==> config.mk <==
export PLATFORM = ihp-sg13g2
export DESIGN_NAME = uart_tx_fifo
export DESIGN_NICKNAME = d
export VERILOG_FILES = /design/src/rtl/uart_pkg.sv /design/src/rtl/sync_fifo.sv /design/src/rtl/uart_tx_fifo.sv
export SDC_FILE = /design/constraint.sdc
export NUM_CORES = 1
export LEC_CHECK = 0
export BUFFER_PORTS_ARGS = -buffer_cell sg13g2_buf_2
export CAP_MARGIN = 10
export CORE_ASPECT_RATIO = 1.75
export CORE_MARGIN = 35
export CORE_UTILIZATION = 60
export CTS_CLUSTER_SIZE = 7
export DETAILED_ROUTE_END_ITERATION = 10
export PLACE_DENSITY = 0.85
export SYNTH_ARGS = -nofsm -noshare
export SYNTH_HDL_FRONTEND = slang
export SYNTH_SLANG_ARGS = --single-unit
export TNS_END_PERCENT = 1
==> constraint.sdc <==
create_clock -name clk -period 1.95 [get_ports clk]
set_clock_uncertainty 0.05 [all_clocks]
set_input_delay 0.0975 -clock clk [delete_from_list [all_inputs] [get_ports clk]]
set_output_delay 0.0975 -clock clk [all_outputs]
set_load 0.005 [all_outputs]
==> src/rtl/uart_pkg.sv <==
// Shared encodings for the buffered UART transmitter: parity modes, the frame
// FSM states and the occupancy-width helper used by the FIFO and the top level.
package uart_pkg;

  localparam logic [1:0] PAR_NONE = 2'b00;
  localparam logic [1:0] PAR_EVEN = 2'b01;
  localparam logic [1:0] PAR_ODD  = 2'b10;

  typedef enum logic [2:0] {
    ST_IDLE   = 3'd0,
    ST_START  = 3'd1,
    ST_DATA   = 3'd2,
    ST_PARITY = 3'd3,
    ST_STOP   = 3'd4
  } state_e;

  // Occupancy needs one extra bit so that a full FIFO (level == depth) is representable.
  function automatic int level_w(input int depth);
    return $clog2(depth) + 1;
  endfunction

endpackage

==> src/rtl/sync_fifo.sv <==
// Single-clock FIFO with an occupancy count. Pushes while full and pops while
// empty are ignored; pointers wrap naturally because DEPTH is a power of two.
module sync_fifo
  import uart_pkg::*;
#(
  parameter int WIDTH = 8,
  parameter int DEPTH = 8
) (
  input  logic                        clk,
  input  logic                        res,
  input  logic                        push,
  input  logic                        pop,
  input  logic [WIDTH-1:0]            wdata,
  output logic [WIDTH-1:0]            rdata,
  output logic                        full,
  output logic                        empty,
  output logic [level_w(DEPTH)-1:0]   level
);

  localparam int AW = $clog2(DEPTH);
  localparam int LW = level_w(DEPTH);

  logic [WIDTH-1:0] mem_q [DEPTH];
  logic [AW-1:0]    wr_ptr_q, wr_ptr_d;
  logic [AW-1:0]    rd_ptr_q, rd_ptr_d;
  logic [LW-1:0]    level_q, level_d;
  logic             push_ok, pop_ok;

  assign full    = (level_q == LW'(DEPTH));
  assign empty   = (level_q == '0);
  assign push_ok = push & ~full;
  assign pop_ok  = pop & ~empty;
  assign rdata   = mem_q[rd_ptr_q];
  assign level   = level_q;

  always_comb begin
    wr_ptr_d = wr_ptr_q;
    rd_ptr_d = rd_ptr_q;
    level_d  = level_q;
    if (push_ok) wr_ptr_d = wr_ptr_q + AW'(1);
    if (pop_ok)  rd_ptr_d = rd_ptr_q + AW'(1);
    case ({push_ok, pop_ok})
      2'b10:   level_d = level_q + LW'(1);
      2'b01:   level_d = level_q - LW'(1);
      default: level_d = level_q;
    endcase
  end

  always_ff @(posedge clk or posedge res) begin
    if (res) begin
      wr_ptr_q <= '0;
      rd_ptr_q <= '0;
      level_q  <= '0;
    end else begin
      wr_ptr_q <= wr_ptr_d;
      rd_ptr_q <= rd_ptr_d;
      level_q  <= level_d;
    end
  end

  // Storage is not reset: the pointers alone decide what is valid.
  always_ff @(posedge clk) begin
    if (push_ok) mem_q[wr_ptr_q] <= wdata;
  end

endmodule

==> src/rtl/uart_tx_fifo.sv <==
// Buffered UART transmitter: words queue in a FIFO and leave LSB-first on TX
// framed as start, DATA_BITS data, optional parity and one or two stop bits.
module uart_tx_fifo
  import uart_pkg::*;
#(
  parameter int DATA_BITS    = 8,
  parameter int CLKS_PER_BIT = 868,
  parameter int FIFO_DEPTH   = 8
) (
  input  logic                             clk,
  input  logic                             res,
  input  logic [DATA_BITS-1:0]             data_in,
  input  logic                             en_data_in,
  input  logic [1:0]                       parity,
  input  logic                             stop2,
  output logic                             TX,
  output logic                             rdy,
  output logic                             busy,
  output logic                             overflow,
  output logic [level_w(FIFO_DEPTH)-1:0]   level,
  output logic [2:0]                       state_dbg_o
);

  localparam int TW = $clog2(CLKS_PER_BIT);
  localparam int IW = $clog2(DATA_BITS);
  localparam int LW = level_w(FIFO_DEPTH);

  // Write handshake: a word is taken on any rising edge where en_data_in and
  // rdy are both high; en_data_in while rdy is low drops the word and raises
  // overflow for one cycle. There is no back-pressure beyond rdy itself.

  state_e                 state_q, state_d;
  logic [TW-1:0]          timer_q, timer_d;
  logic [IW-1:0]          idx_q, idx_d;
  logic [DATA_BITS-1:0]   shreg_q, shreg_d;
  logic                   par_en_q, par_en_d;
  logic                   par_bit_q, par_bit_d;
  logic                   stop2_q, stop2_d;
  logic                   stop_cnt_q, stop_cnt_d;
  logic                   tx_q, tx_d;
  logic                   busy_q;
  logic                   ovf_q;
  logic                   bit_end;
  logic                   load;

  logic                   fifo_pop;
  logic [DATA_BITS-1:0]   fifo_rdata;
  logic                   fifo_full;
  logic                   fifo_empty;
  logic [LW-1:0]          fifo_level;

  sync_fifo #(
    .WIDTH (DATA_BITS),
    .DEPTH (FIFO_DEPTH)
  ) u_fifo (
    .clk   (clk),
    .res   (res),
    .push  (en_data_in),
    .pop   (fifo_pop),
    .wdata (data_in),
    .rdata (fifo_rdata),
    .full  (fifo_full),
    .empty (fifo_empty),
    .level (fifo_level)
  );

  assign bit_end = (timer_q == TW'(CLKS_PER_BIT - 1));

  always_comb begin
    state_d    = state_q;
    idx_d      = idx_q;
    shreg_d    = shreg_q;
    par_en_d   = par_en_q;
    par_bit_d  = par_bit_q;
    stop2_d    = stop2_q;
    stop_cnt_d = stop_cnt_q;
    tx_d       = tx_q;
    load       = 1'b0;
    fifo_pop   = 1'b0;
    timer_d    = (state_q == ST_IDLE || bit_end) ? '0 : timer_q + TW'(1);

    case (state_q)
      ST_IDLE: begin
        if (!fifo_empty) load = 1'b1;
      end
      ST_START: begin
        if (bit_end) begin
          state_d = ST_DATA;
          idx_d   = '0;
          tx_d    = shreg_q[0];
        end
      end
      ST_DATA: begin
        if (bit_end) begin
          if (idx_q == IW'(DATA_BITS - 1)) begin
            if (par_en_q) begin
              state_d = ST_PARITY;
              tx_d    = par_bit_q;
            end else begin
              state_d    = ST_STOP;
              stop_cnt_d = 1'b0;
              tx_d       = 1'b1;
            end
          end else begin
            idx_d   = idx_q + IW'(1);
            shreg_d = shreg_q >> 1;
            tx_d    = shreg_q[1];
          end
        end
      end
      ST_PARITY: begin
        if (bit_end) begin
          state_d    = ST_STOP;
          stop_cnt_d = 1'b0;
          tx_d       = 1'b1;
        end
      end
      ST_STOP: begin
        if (bit_end) begin
          if (stop2_q && !stop_cnt_q) begin
            stop_cnt_d = 1'b1;
          end else if (!fifo_empty) begin
            load = 1'b1;
          end else begin
            state_d = ST_IDLE;
            tx_d    = 1'b1;
          end
        end
      end
      default: begin
        state_d = ST_IDLE;
        tx_d    = 1'b1;
      end
    endcase

    // Frame options are captured with the word so later input changes cannot
    // disturb a frame already on the line.
    if (load) begin
      fifo_pop  = 1'b1;
      shreg_d   = fifo_rdata;
      par_en_d  = (parity == PAR_EVEN) || (parity == PAR_ODD);
      par_bit_d = (^fifo_rdata) ^ (parity == PAR_ODD);
      stop2_d   = stop2;
      state_d   = ST_START;
      tx_d      = 1'b0;
    end
  end

  always_ff @(posedge clk or posedge res) begin
    if (res) begin
      state_q    <= ST_IDLE;
      timer_q    <= '0;
      idx_q      <= '0;
      shreg_q    <= '0;
      par_en_q   <= 1'b0;
      par_bit_q  <= 1'b0;
      stop2_q    <= 1'b0;
      stop_cnt_q <= 1'b0;
      tx_q       <= 1'b1;
      busy_q     <= 1'b0;
      ovf_q      <= 1'b0;
    end else begin
      state_q    <= state_d;
      timer_q    <= timer_d;
      idx_q      <= idx_d;
      shreg_q    <= shreg_d;
      par_en_q   <= par_en_d;
      par_bit_q  <= par_bit_d;
      stop2_q    <= stop2_d;
      stop_cnt_q <= stop_cnt_d;
      tx_q       <= tx_d;
      busy_q     <= (state_d != ST_IDLE);
      ovf_q      <= en_data_in & fifo_full;
    end
  end

  assign TX          = tx_q;
  assign busy        = busy_q;
  assign overflow    = ovf_q;
  assign level       = fifo_level;
  assign rdy         = ~fifo_full;
  assign state_dbg_o = state_q;

endmodule

==> results of run 1 <==
[final timing paths]
path                                        startpoint  slack [ns]                           end  cells after the start
max                        u_fifo.level[0]$_DFFE_PP0P_        0.22  u_fifo.mem_q[6][0]$_DFFE_PP_                      6
min reg2reg                      par_bit_q$_DFFE_PP0P_        0.24         par_bit_q$_DFFE_PP0P_                      2
max reg2reg                u_fifo.level[0]$_DFFE_PP0P_        0.22  u_fifo.mem_q[6][0]$_DFFE_PP_                      6
min                                          parity[1]       0.008          par_en_q$_DFFE_PP0P_                      3
max in group asynchronous                          res        1.27        shreg_q[4]$_DFFE_PP0P_                      4
min in group asynchronous                          res        0.05          idx_q[0]$_DFFE_PP0P_                      2
[cell families after synthesis]
logic type / share of synthesized area
AOI/OAI and AO/OA: 0.04440
xor gates and xnor gates: 0.04445
buffers and inverters: 0.04584
DFF: 0.5625
muxes: 0.2115
other: 0.0007937
and+or+nand+nor: 0.09048
[cell usage after synthesis, drive strengths merged, types with 4 or more instances]
master | instances | share of area
a21oi | 6 | 0.0065
mux2 | 73 | 0.14
nand2 | 22 | 0.018
nand2b | 7 | 0.0069
nor2 | 21 | 0.017
nor2b | 5 | 0.0050
nand3 | 11 | 0.011
dfrbpq | 105 | 0.56
and2 | 6 | 0.0060
xnor2 | 20 | 0.032
xor2 | 8 | 0.013
inv | 19 | 0.011
a22oi | 11 | 0.013
nand4 | 5 | 0.0060
or2 | 4 | 0.0040
mux4 | 16 | 0.067
buf | 32 | 0.035
o21ai | 22 | 0.022
nor3 | 6 | 0.0060
[flip-flops by register name, summed over array words and instances (netlist names)]
register / flops
u_fifo.wr_ptr_q: 3
u_fifo.level: 4
overflow: 1
stop_cnt_q: 1
u_fifo.rd_ptr_q: 3
u_fifo.mem_q: 64
shreg_q: 8
par_en_q: 1
idx_q: 3
TX: 1
busy: 1
state_dbg_o: 3
stop2_q: 1
timer_q: 10
par_bit_q: 1
[cell type report]
class | instances | area (um2)
Clock buffer | 17 | 749.3
Clock inverter | 7 | 38.10
Fill cell | 607 | 4124
Inverter | 19 | 103.4
Multi-Input combinational cell | 252 | 3574
Sequential cell | 105 | 5144
Tie cell | 64 | 464.5
Timing Repair Buffer | 58 | 586.1
[where the power goes]
| part | internal [W] | switching, W |
|---|---|---|
| Sequential | 0.00420 | 0.000421 |
| Clock | 0.00124 | 0.000598 |
| Combinational | 0.00138 | 0.000911 |
| Total | 0.00682 | 0.00193 |
[routing by layer]
layer,part of all wire,up-vias,track usage
Metal5,0,-,0
Metal4,0.040,0,0
Metal3,0.39,98,0.07264
Metal2,0.57,1501,0.1455
Metal1,-,1680,-
[critical path: cells and delay by family, from the launching register on]
family           cells  cell delay [ns]
multiplexers         1             0.24
flip-flops           1             0.26
AND/OR/NAND/NOR      5             1.06
[cells in the final DEF, fill, tap and decap left out, drive strengths merged, types with 6 or more instances in the layout]
cell         Yosys  final
mux2            73     73
a21oi            6      6
a22oi           11     11
tiehi            1     64
dlygate4sd3      0     11
nand2           22     22
xnor2           20     20
nor2            21     21
o21ai           22     22
buf             32     64
dfrbpq         105    105
inv             19     26
nor3             6      6
nand2b           7      7
nand3           11     11
mux4            16     16
xor2             8      8
and2             6      6
[metrics by stage]
step,hold slack (ns),power [W],cell area [um2],instances,setup slack [ns]
global placement,0.2218,0.006783,9693,487,0.3120
global route,0.01144,0.009124,10660,522,0.1022
CTS,0.003680,0.008799,10640,521,0.1605
floorplan,0.1430,0.006398,9602,472,0.5352
detailed placement,0.2268,0.006898,9693,487,0.1978
finish,0.007912,0.008753,10660,522,0.2228
[timing repair]
item	4_1_cts	5_1_grt
endpoints found under the hold margin	48	1
hold buffers	10	1
resized for setup	0	0
==> impl_metrics.ini, run 1 <==
[pwr]
leakage_nw = 339.4
ir_drop_mv = 7.241
power_per_cell_area_nw_per_um2 = 821.2

[synthesis]
syn_area_per_cell_um2 = 22.36
syn_inst = 409
netlist_area_um2 = 9145
synth_seq_cells = 105
yosys_warnings = 1
synth_ff_type = dfrbpq_1
yosysUniqueCellTypes = 31
yosysSeqAreaShare = 0.5625

[drt]
first_iter_violations = 147
post_drt_wl_per_cell_um = 27.57
metal3_length_um = 5589
drc = 0
dr.pass1.iters = 4
wl_metal4_um = 581
wl_um = 14390
vias = 3279
ant_nets = 0
vias_per_cell = 6.282
metal2_length_um = 8222

[cells_and_area]
diodes = 0
drive_above_1_share = 0.09387
area_growth_pct = 16.57
fin_nets = 531
final_util = 0.7210

[clock_network]
cts_setup_buffers = 0
clk_latency_ns = 0.30
cts_root_buf = buf_8
numClockSinks = 105
cts_buffers = 17
cts.htree.levels = 4
cts_tree = built
cts_buffer_depth = 2
clk_pin_slew_ns = 0.03

[sta]
drv_fanout = 1
hold_viol = 0
worst_pin_slew_ns = 0.5560
finalCriticalPeriod_ns = 1.727
fin_setup_tns_ns = 0
layout_worst_path_cycle_share = 0.8857
slew_headroom = 0.7783
max_freq_ghz = 0.5790
setup_violations = 0
drv_slew = 0
rsz0062_at_grt = no

[global_route]
grt_max_degree = 17
grt_pass1_wl_um = 22540
grt-ovfl-total = 0
grt.total_usage = 0.05268
antenna_found_initial = 0
grt_pass1_vias = 3317

[worst_setup_path]
critical_path_arrival_ns = 1.85
cp_max_fo = 8
cpPeakStageDelay_ns = 0.48
crit_chain = nor3_1, nand2_1, and2_1, nor2b_1, nand3_1, mux2_1
cp.required_ns = 2.07
worstSetupPathType = flip-flop to flip-flop
end_kind = flip-flop
cp-start-kind = flip-flop
crit_slowest_cell = nand3_1

[die]
core_area_um2 = 14780
die_x_um = 163.3
die-area_um2 = 38110
taps = 0
row_count = 42
pin_count = 25
dieHeight_um = 233.3
start_util = 0.6186

[place]
io_buffer_count = 24
hpwl_um = 10530
place_congestion = 0.4923

[hold_path]
holdCritPathClass = primary input to flip-flop

[flow_run]
maxCapViolCount = 0

[status]
status = finished, violations left
violations = max-fanout violations
(Power assumes the default switching activity.)
==> inputs of run 2 (changes only) <==
==> constraint.sdc (replaced) <==
create_clock -name clk -period 1.8 [get_ports clk]
set_clock_uncertainty 0.05 [all_clocks]
set_input_delay 0.09 -clock clk [delete_from_list [all_inputs] [get_ports clk]]
set_output_delay 0.09 -clock clk [all_outputs]
set_load 0.005 [all_outputs]
==> impl_metrics.ini, run 2 (same netlist as run 1, synthesis figures left out) <==
[drt]
vias_per_cell = 6.212
ant_nets = 0
post_drt_wl_per_cell_um = 27.98
vias = 3255
first_iter_violations = 164
wl_um = 14660
drc = 0
metal2_length_um = 8650
dr.pass1.iters = 4
metal3_length_um = 5503
wl_metal4_um = 511

[cells_and_area]
regMostFlops = u_fifo.mem_q
mostFrequentLayoutCells = dfrbpq_1 (105), mux2_1 (73), tiehi (64), buf_2 (27), inv_1 (26)
largest_reg_flops = 64
area_growth_pct = 16.90
drive_above_1_share = 0.09542
final_common_cell = dfrbpq_1
fin_nets = 533
top_regs = u_fifo.mem_q x64, timer_q x10, shreg_q x8
design_area_um2 = 10690
num-fill-cells = 594
final_util = 0.7231
diodes = 0

[sta]
finalCriticalPeriod_ns = 1.674
hold_viol = 0
slew_headroom = 0.7747
drv_fanout = 1
rsz0062_at_grt = no
max_freq_ghz = 0.5975
fin_setup_tns_ns = 0
hold_slack_ns = 0.02822
layout_worst_path_cycle_share = 0.9297
setup_violations = 0
drv_slew = 0
worst_pin_slew_ns = 0.5649

[die]
taps = 0
core_area_um2 = 14780
pin_count = 25
start_util = 0.6186
row_count = 42
die_x_um = 163.3
die-area_um2 = 38110
dieHeight_um = 233.3

[pwr]
power_frac_seq = 0.528
p_sw_w = 0.002085
pwr-share-comb = 0.262
power_per_cell_area_nw_per_um2 = 887.2
p_int_w = 0.007400
ir_drop_mv = 9.845
switching_share = 0.2198
leakage_nw = 340.2
p_clk_frac = 0.211

[worst_setup_path]
worst_path_dominant_cell_family = simple AND/OR/NAND/NOR gates
r2r_slack_ns = 0.13
cp.required_ns = 1.92
cpPeakStageDelay_ns = 0.51
end_kind = flip-flop
cp_num_cells = 6
endpoint = u_fifo.mem_q[6][4]$_DFFE_PP_
critical_path_arrival_ns = 1.80
crit_start = u_fifo.level[1]$_DFFE_PP0P_
cp-start-kind = flip-flop
r2r_cells = 6
worstSetupPathType = flip-flop to flip-flop
rr_endpoint = u_fifo.mem_q[6][4]$_DFFE_PP_
crit_slowest_cell = nand3_1
worstReg2RegStart = u_fifo.level[1]$_DFFE_PP0P_
cp_max_fo = 8
crit_chain = nor3_1, nand2_1, and2_1, nor2b_1, nand3_1, mux2_1
crit_buf_inv = 0

[clock_network]
cts_buffers = 17
numClockSinks = 105
cts.htree.levels = 4
cts_setup_buffers = 0
cts_buffer_depth = 2
cts_root_buf = buf_8
clk_latency_ns = 0.30
clk_pin_slew_ns = 0.03
cts_tree = built

[status]
violations = max-fanout violations
status = finished, violations left

[global_route]
grt_pass1_vias = 3332
grt.total_usage = 0.05420
grt_max_degree = 17
grt-ovfl-total = 0
grt_pass1_wl_um = 22980
antenna_found_initial = 0

[hold_path]
holdCritPathClass = primary input to async pin

[place]
io_buffer_count = 24
place_congestion = 0.4920
dpl_cell_area_um2 = 9705
hpwl_um = 10870

[flow_run]
maxCapViolCount = 0
## run 2: area by class of cell
| type | instances | area [um2] | share of cell area |
|---|---|---|---|
| Clock inverter | 7 | 38.10 | 0.003564 |
| Multi-Input combinational cell | 252 | 3574 | 0.3344 |
| Timing Repair Buffer | 60 | 616.9 | 0.05771 |
| Inverter | 19 | 103.4 | 0.009674 |
| Clock buffer | 17 | 749.3 | 0.07010 |
| Tie cell | 64 | 464.5 | 0.04345 |
| Sequential cell | 105 | 5144 | 0.4812 |
## run 2: power groups by stage
| stage | Combinational (W) | Clock, W | Sequential, W |
|---|---|---|---|
| global placement | 0.00237 | 0 | 0.00499 |
| CTS | 0.00250 | 0.00203 | 0.00500 |
| detailed placement | 0.00245 | 0 | 0.00503 |
| floorplan | 0.00211 | 0 | 0.00482 |
| finish | 0.00248 | 0.00200 | 0.00500 |
| global route | 0.00270 | 0.00211 | 0.00508 |
## run 2: what timing repair did
action	4_1_cts	5_1_grt
hold buffers	12	0
setup endpoints to repair	0	1
resized for setup	0	1
hold endpoints to repair	52	0
## run 2: worst min-delay path by stage
stage	startpoint	depth (start not counted)	end
finish	res	2	TX$_DFFE_PP1P_
global route	res	2	TX$_DFFE_PP1P_
CTS	res	2	TX$_DFFE_PP1P_
detailed placement	par_bit_q$_DFFE_PP0P_	2	par_bit_q$_DFFE_PP0P_
global placement	par_bit_q$_DFFE_PP0P_	2	par_bit_q$_DFFE_PP0P_
floorplan	en_data_in	1	overflow$_DFF_PP0_
## run 2: worst register-to-register path, stage by stage, from the launching register on
cell	delay, ns
dfrbpq_1	0.24
nor3_1	0.08
nand2_1	0.06
and2_1	0.16
nor2b_1	0.20
nand3_1	0.51
mux2_1	0.25
## run 2: per-stage QoR
step / setup slack (ns) / total power [W] / std cells
2_1_floorplan: 0.3852 / 0.006931 / 472
3_3_place_gp: 0.1289 / 0.007357 / 488
3_5_place_dp: 0.09389 / 0.007472 / 488
4_1_cts: 0.07913 / 0.009526 / 524
5_1_grt: 0.02477 / 0.009886 / 524
6_report: 0.1265 / 0.009485 / 524
## run 2: per-layer routing
layer	global-route usage	vias up	part of all wire
Metal1	-	1682	-
Metal2	0.1525	1481	0.59
Metal4	0.0006960	0	0.035
Metal3	0.07190	92	0.38
Metal5	0	-	0
==> inputs of run 3 (changes only) <==
--- a/config.mk
+++ b/config.mk
@@ -12,7 +12,7 @@
 export CORE_UTILIZATION = 60
 export CTS_CLUSTER_SIZE = 7
 export DETAILED_ROUTE_END_ITERATION = 10
-export PLACE_DENSITY = 0.85
+export PLACE_DENSITY = 0.92
 export SYNTH_ARGS = -nofsm -noshare
 export SYNTH_HDL_FRONTEND = slang
 export SYNTH_SLANG_ARGS = --single-unit
==> impl_metrics.ini, run 3 (same netlist as run 1, synthesis figures left out) <==
[cells_and_area]
final_common_cell = dfrbpq_1
regArea_um2 = 5144
fin_nets = 534
diodes = 0
drive_above_1_share = 0.09333
top_regs = u_fifo.mem_q x64, timer_q x10, shreg_q x8
mostFrequentLayoutCells = dfrbpq_1 (105), mux2_1 (73), tiehi (64), inv_1 (26), buf_2 (24)
regMostFlops = u_fifo.mem_q
multiInputGateArea_um2 = 3576
num-fill-cells = 556
area_growth_pct = 17.02
largest_reg_flops = 64
final_util = 0.7239

[drt]
wl_um = 14820
vias_per_cell = 6.490
dr.pass1.iters = 4
post_drt_wl_per_cell_um = 28.22
ant_nets = 0
vias = 3407
drc = 0
first_iter_violations = 165

[sta]
fin_setup_tns_ns = 0
layout_worst_path_cycle_share = 0.9235
drv_fanout = 1
setup_violations = 0
slew_headroom = 0.7799
drv_slew = 0
max_freq_ghz = 0.6016
finalCriticalPeriod_ns = 1.662
worst_pin_slew_ns = 0.5518
fin_ws_ns = 0.1378
rsz0062_at_grt = no
hold_viol = 0

[global_route]
grt-ovfl-total = 0
grt_max_degree = 17
antenna_found_initial = 0
grt_pass1_wl_um = 23040
grt.total_usage = 0.05387
grt_pass1_vias = 3423

[clock_network]
cts_buffer_depth = 2
cts.htree.levels = 4
clk_pin_slew_ns = 0.03
cts_tree = built
cts_buffers = 17
clk_latency_ns = 0.30
cts_root_buf = buf_8
numClockSinks = 105

[status]
violations = max-fanout violations
status = finished, violations left

[worst_setup_path]
cp-start-kind = flip-flop
crit_chain = nor3_1, nand2_1, and2_1, and2_2, nand3_1, mux2_1
worstReg2RegStart = u_fifo.level[0]$_DFFE_PP0P_
crit_slowest_cell = nand3_1
worst_path_dominant_cell_family = simple AND/OR/NAND/NOR gates
end_kind = flip-flop
worstSetupPathType = flip-flop to flip-flop
crit_start = u_fifo.level[0]$_DFFE_PP0P_
cpPeakStageDelay_ns = 0.46
r2r_slack_ns = 0.14
cp_max_fo = 8
crit_buf_inv = 0
cp.required_ns = 1.93
critical_path_arrival_ns = 1.79

[die]
taps = 0
start_util = 0.6186
core_area_um2 = 14780
pin_count = 25
dieHeight_um = 233.3
row_count = 42
die_x_um = 163.3
die-area_um2 = 38110

[pwr]
leakage_nw = 347.4
ir_drop_mv = 8.450
power_per_cell_area_nw_per_um2 = 887.0

[flow_run]
maxCapViolCount = 0

[place]
pre_cts_ws_ns = -0.05357
hpwl_um = 10820
place_congestion = 0.4972
io_buffer_count = 24

[hold_path]
holdCritPathClass = primary input to async pin
run 3: cell types whose count changed in the layout (fill, tap and decap cells not counted):
cell / before / now
and2_2: 0 / 1
buf_2: 27 / 24
and2_1: 6 / 5
buf_4: 1 / 2
buf_1: 19 / 22
run 3: final cells by class:
| cell class | count | share of cell area |
|---|---|---|
| inverters | 19 | 0.009664 |
| clock buffers | 17 | 0.07002 |
| repair buffers | 61 | 0.05849 |
| multi-input cells | 252 | 0.3342 |
| flip-flops and latches | 105 | 0.4807 |
| clock inverters | 7 | 0.003561 |
| tie cells | 64 | 0.04340 |
run 3: through the flow:
step / instances / total power, W / area [um2] / hold slack, ns
4_1_cts: 524 / 0.009509 / 10690 / 0.03119
3_3_place_gp: 487 / 0.007327 / 9687 / 0.2244
2_1_floorplan: 472 / 0.006931 / 9602 / 0.1355
6_report: 525 / 0.009492 / 10700 / 0.04644
5_1_grt: 525 / 0.009862 / 10700 / 0.03920
3_5_place_dp: 487 / 0.007449 / 9687 / 0.2273
run 3: power by group:
group	switching [W]	internal, W
combinational	0.000963	0.00150
clock	0.000665	0.00134
sequential	0.000472	0.00455
total	0.00210	0.00739
run 3: final timing paths:
kind	to	depth (start not counted)
min in group clk	par_bit_q$_DFFE_PP0P_	6
max in group asynchronous	u_fifo.rd_ptr_q[2]$_DFFE_PP0P_	4
worst max register to register	u_fifo.mem_q[3][2]$_DFFE_PP_	6
worst min register to register	par_bit_q$_DFFE_PP0P_	2
worst max-delay path	u_fifo.mem_q[3][2]$_DFFE_PP_	6
worst min-delay path	u_fifo.level[1]$_DFFE_PP0P_	2
run 3: what timing repair did:
item / CTS / global route
gates resized for setup: 0 / 1
hold buffers: 12 / 0
setup endpoints to repair: 8 / 4
hold endpoints to repair: 55 / 0
gates cloned: 0 / 0
pin swaps: 1 / 2
setup buffers: 1 / 1
run 3: routing by layer:
layer | vias up | routed length [um] | GRT usage
Metal5 | - | 15 | 0
Metal4 | 4 | 552 | 0.0009280
Metal3 | 100 | 5754 | 0.07282
Metal2 | 1608 | 8496 | 0.1496
Metal1 | 1695 | - | -
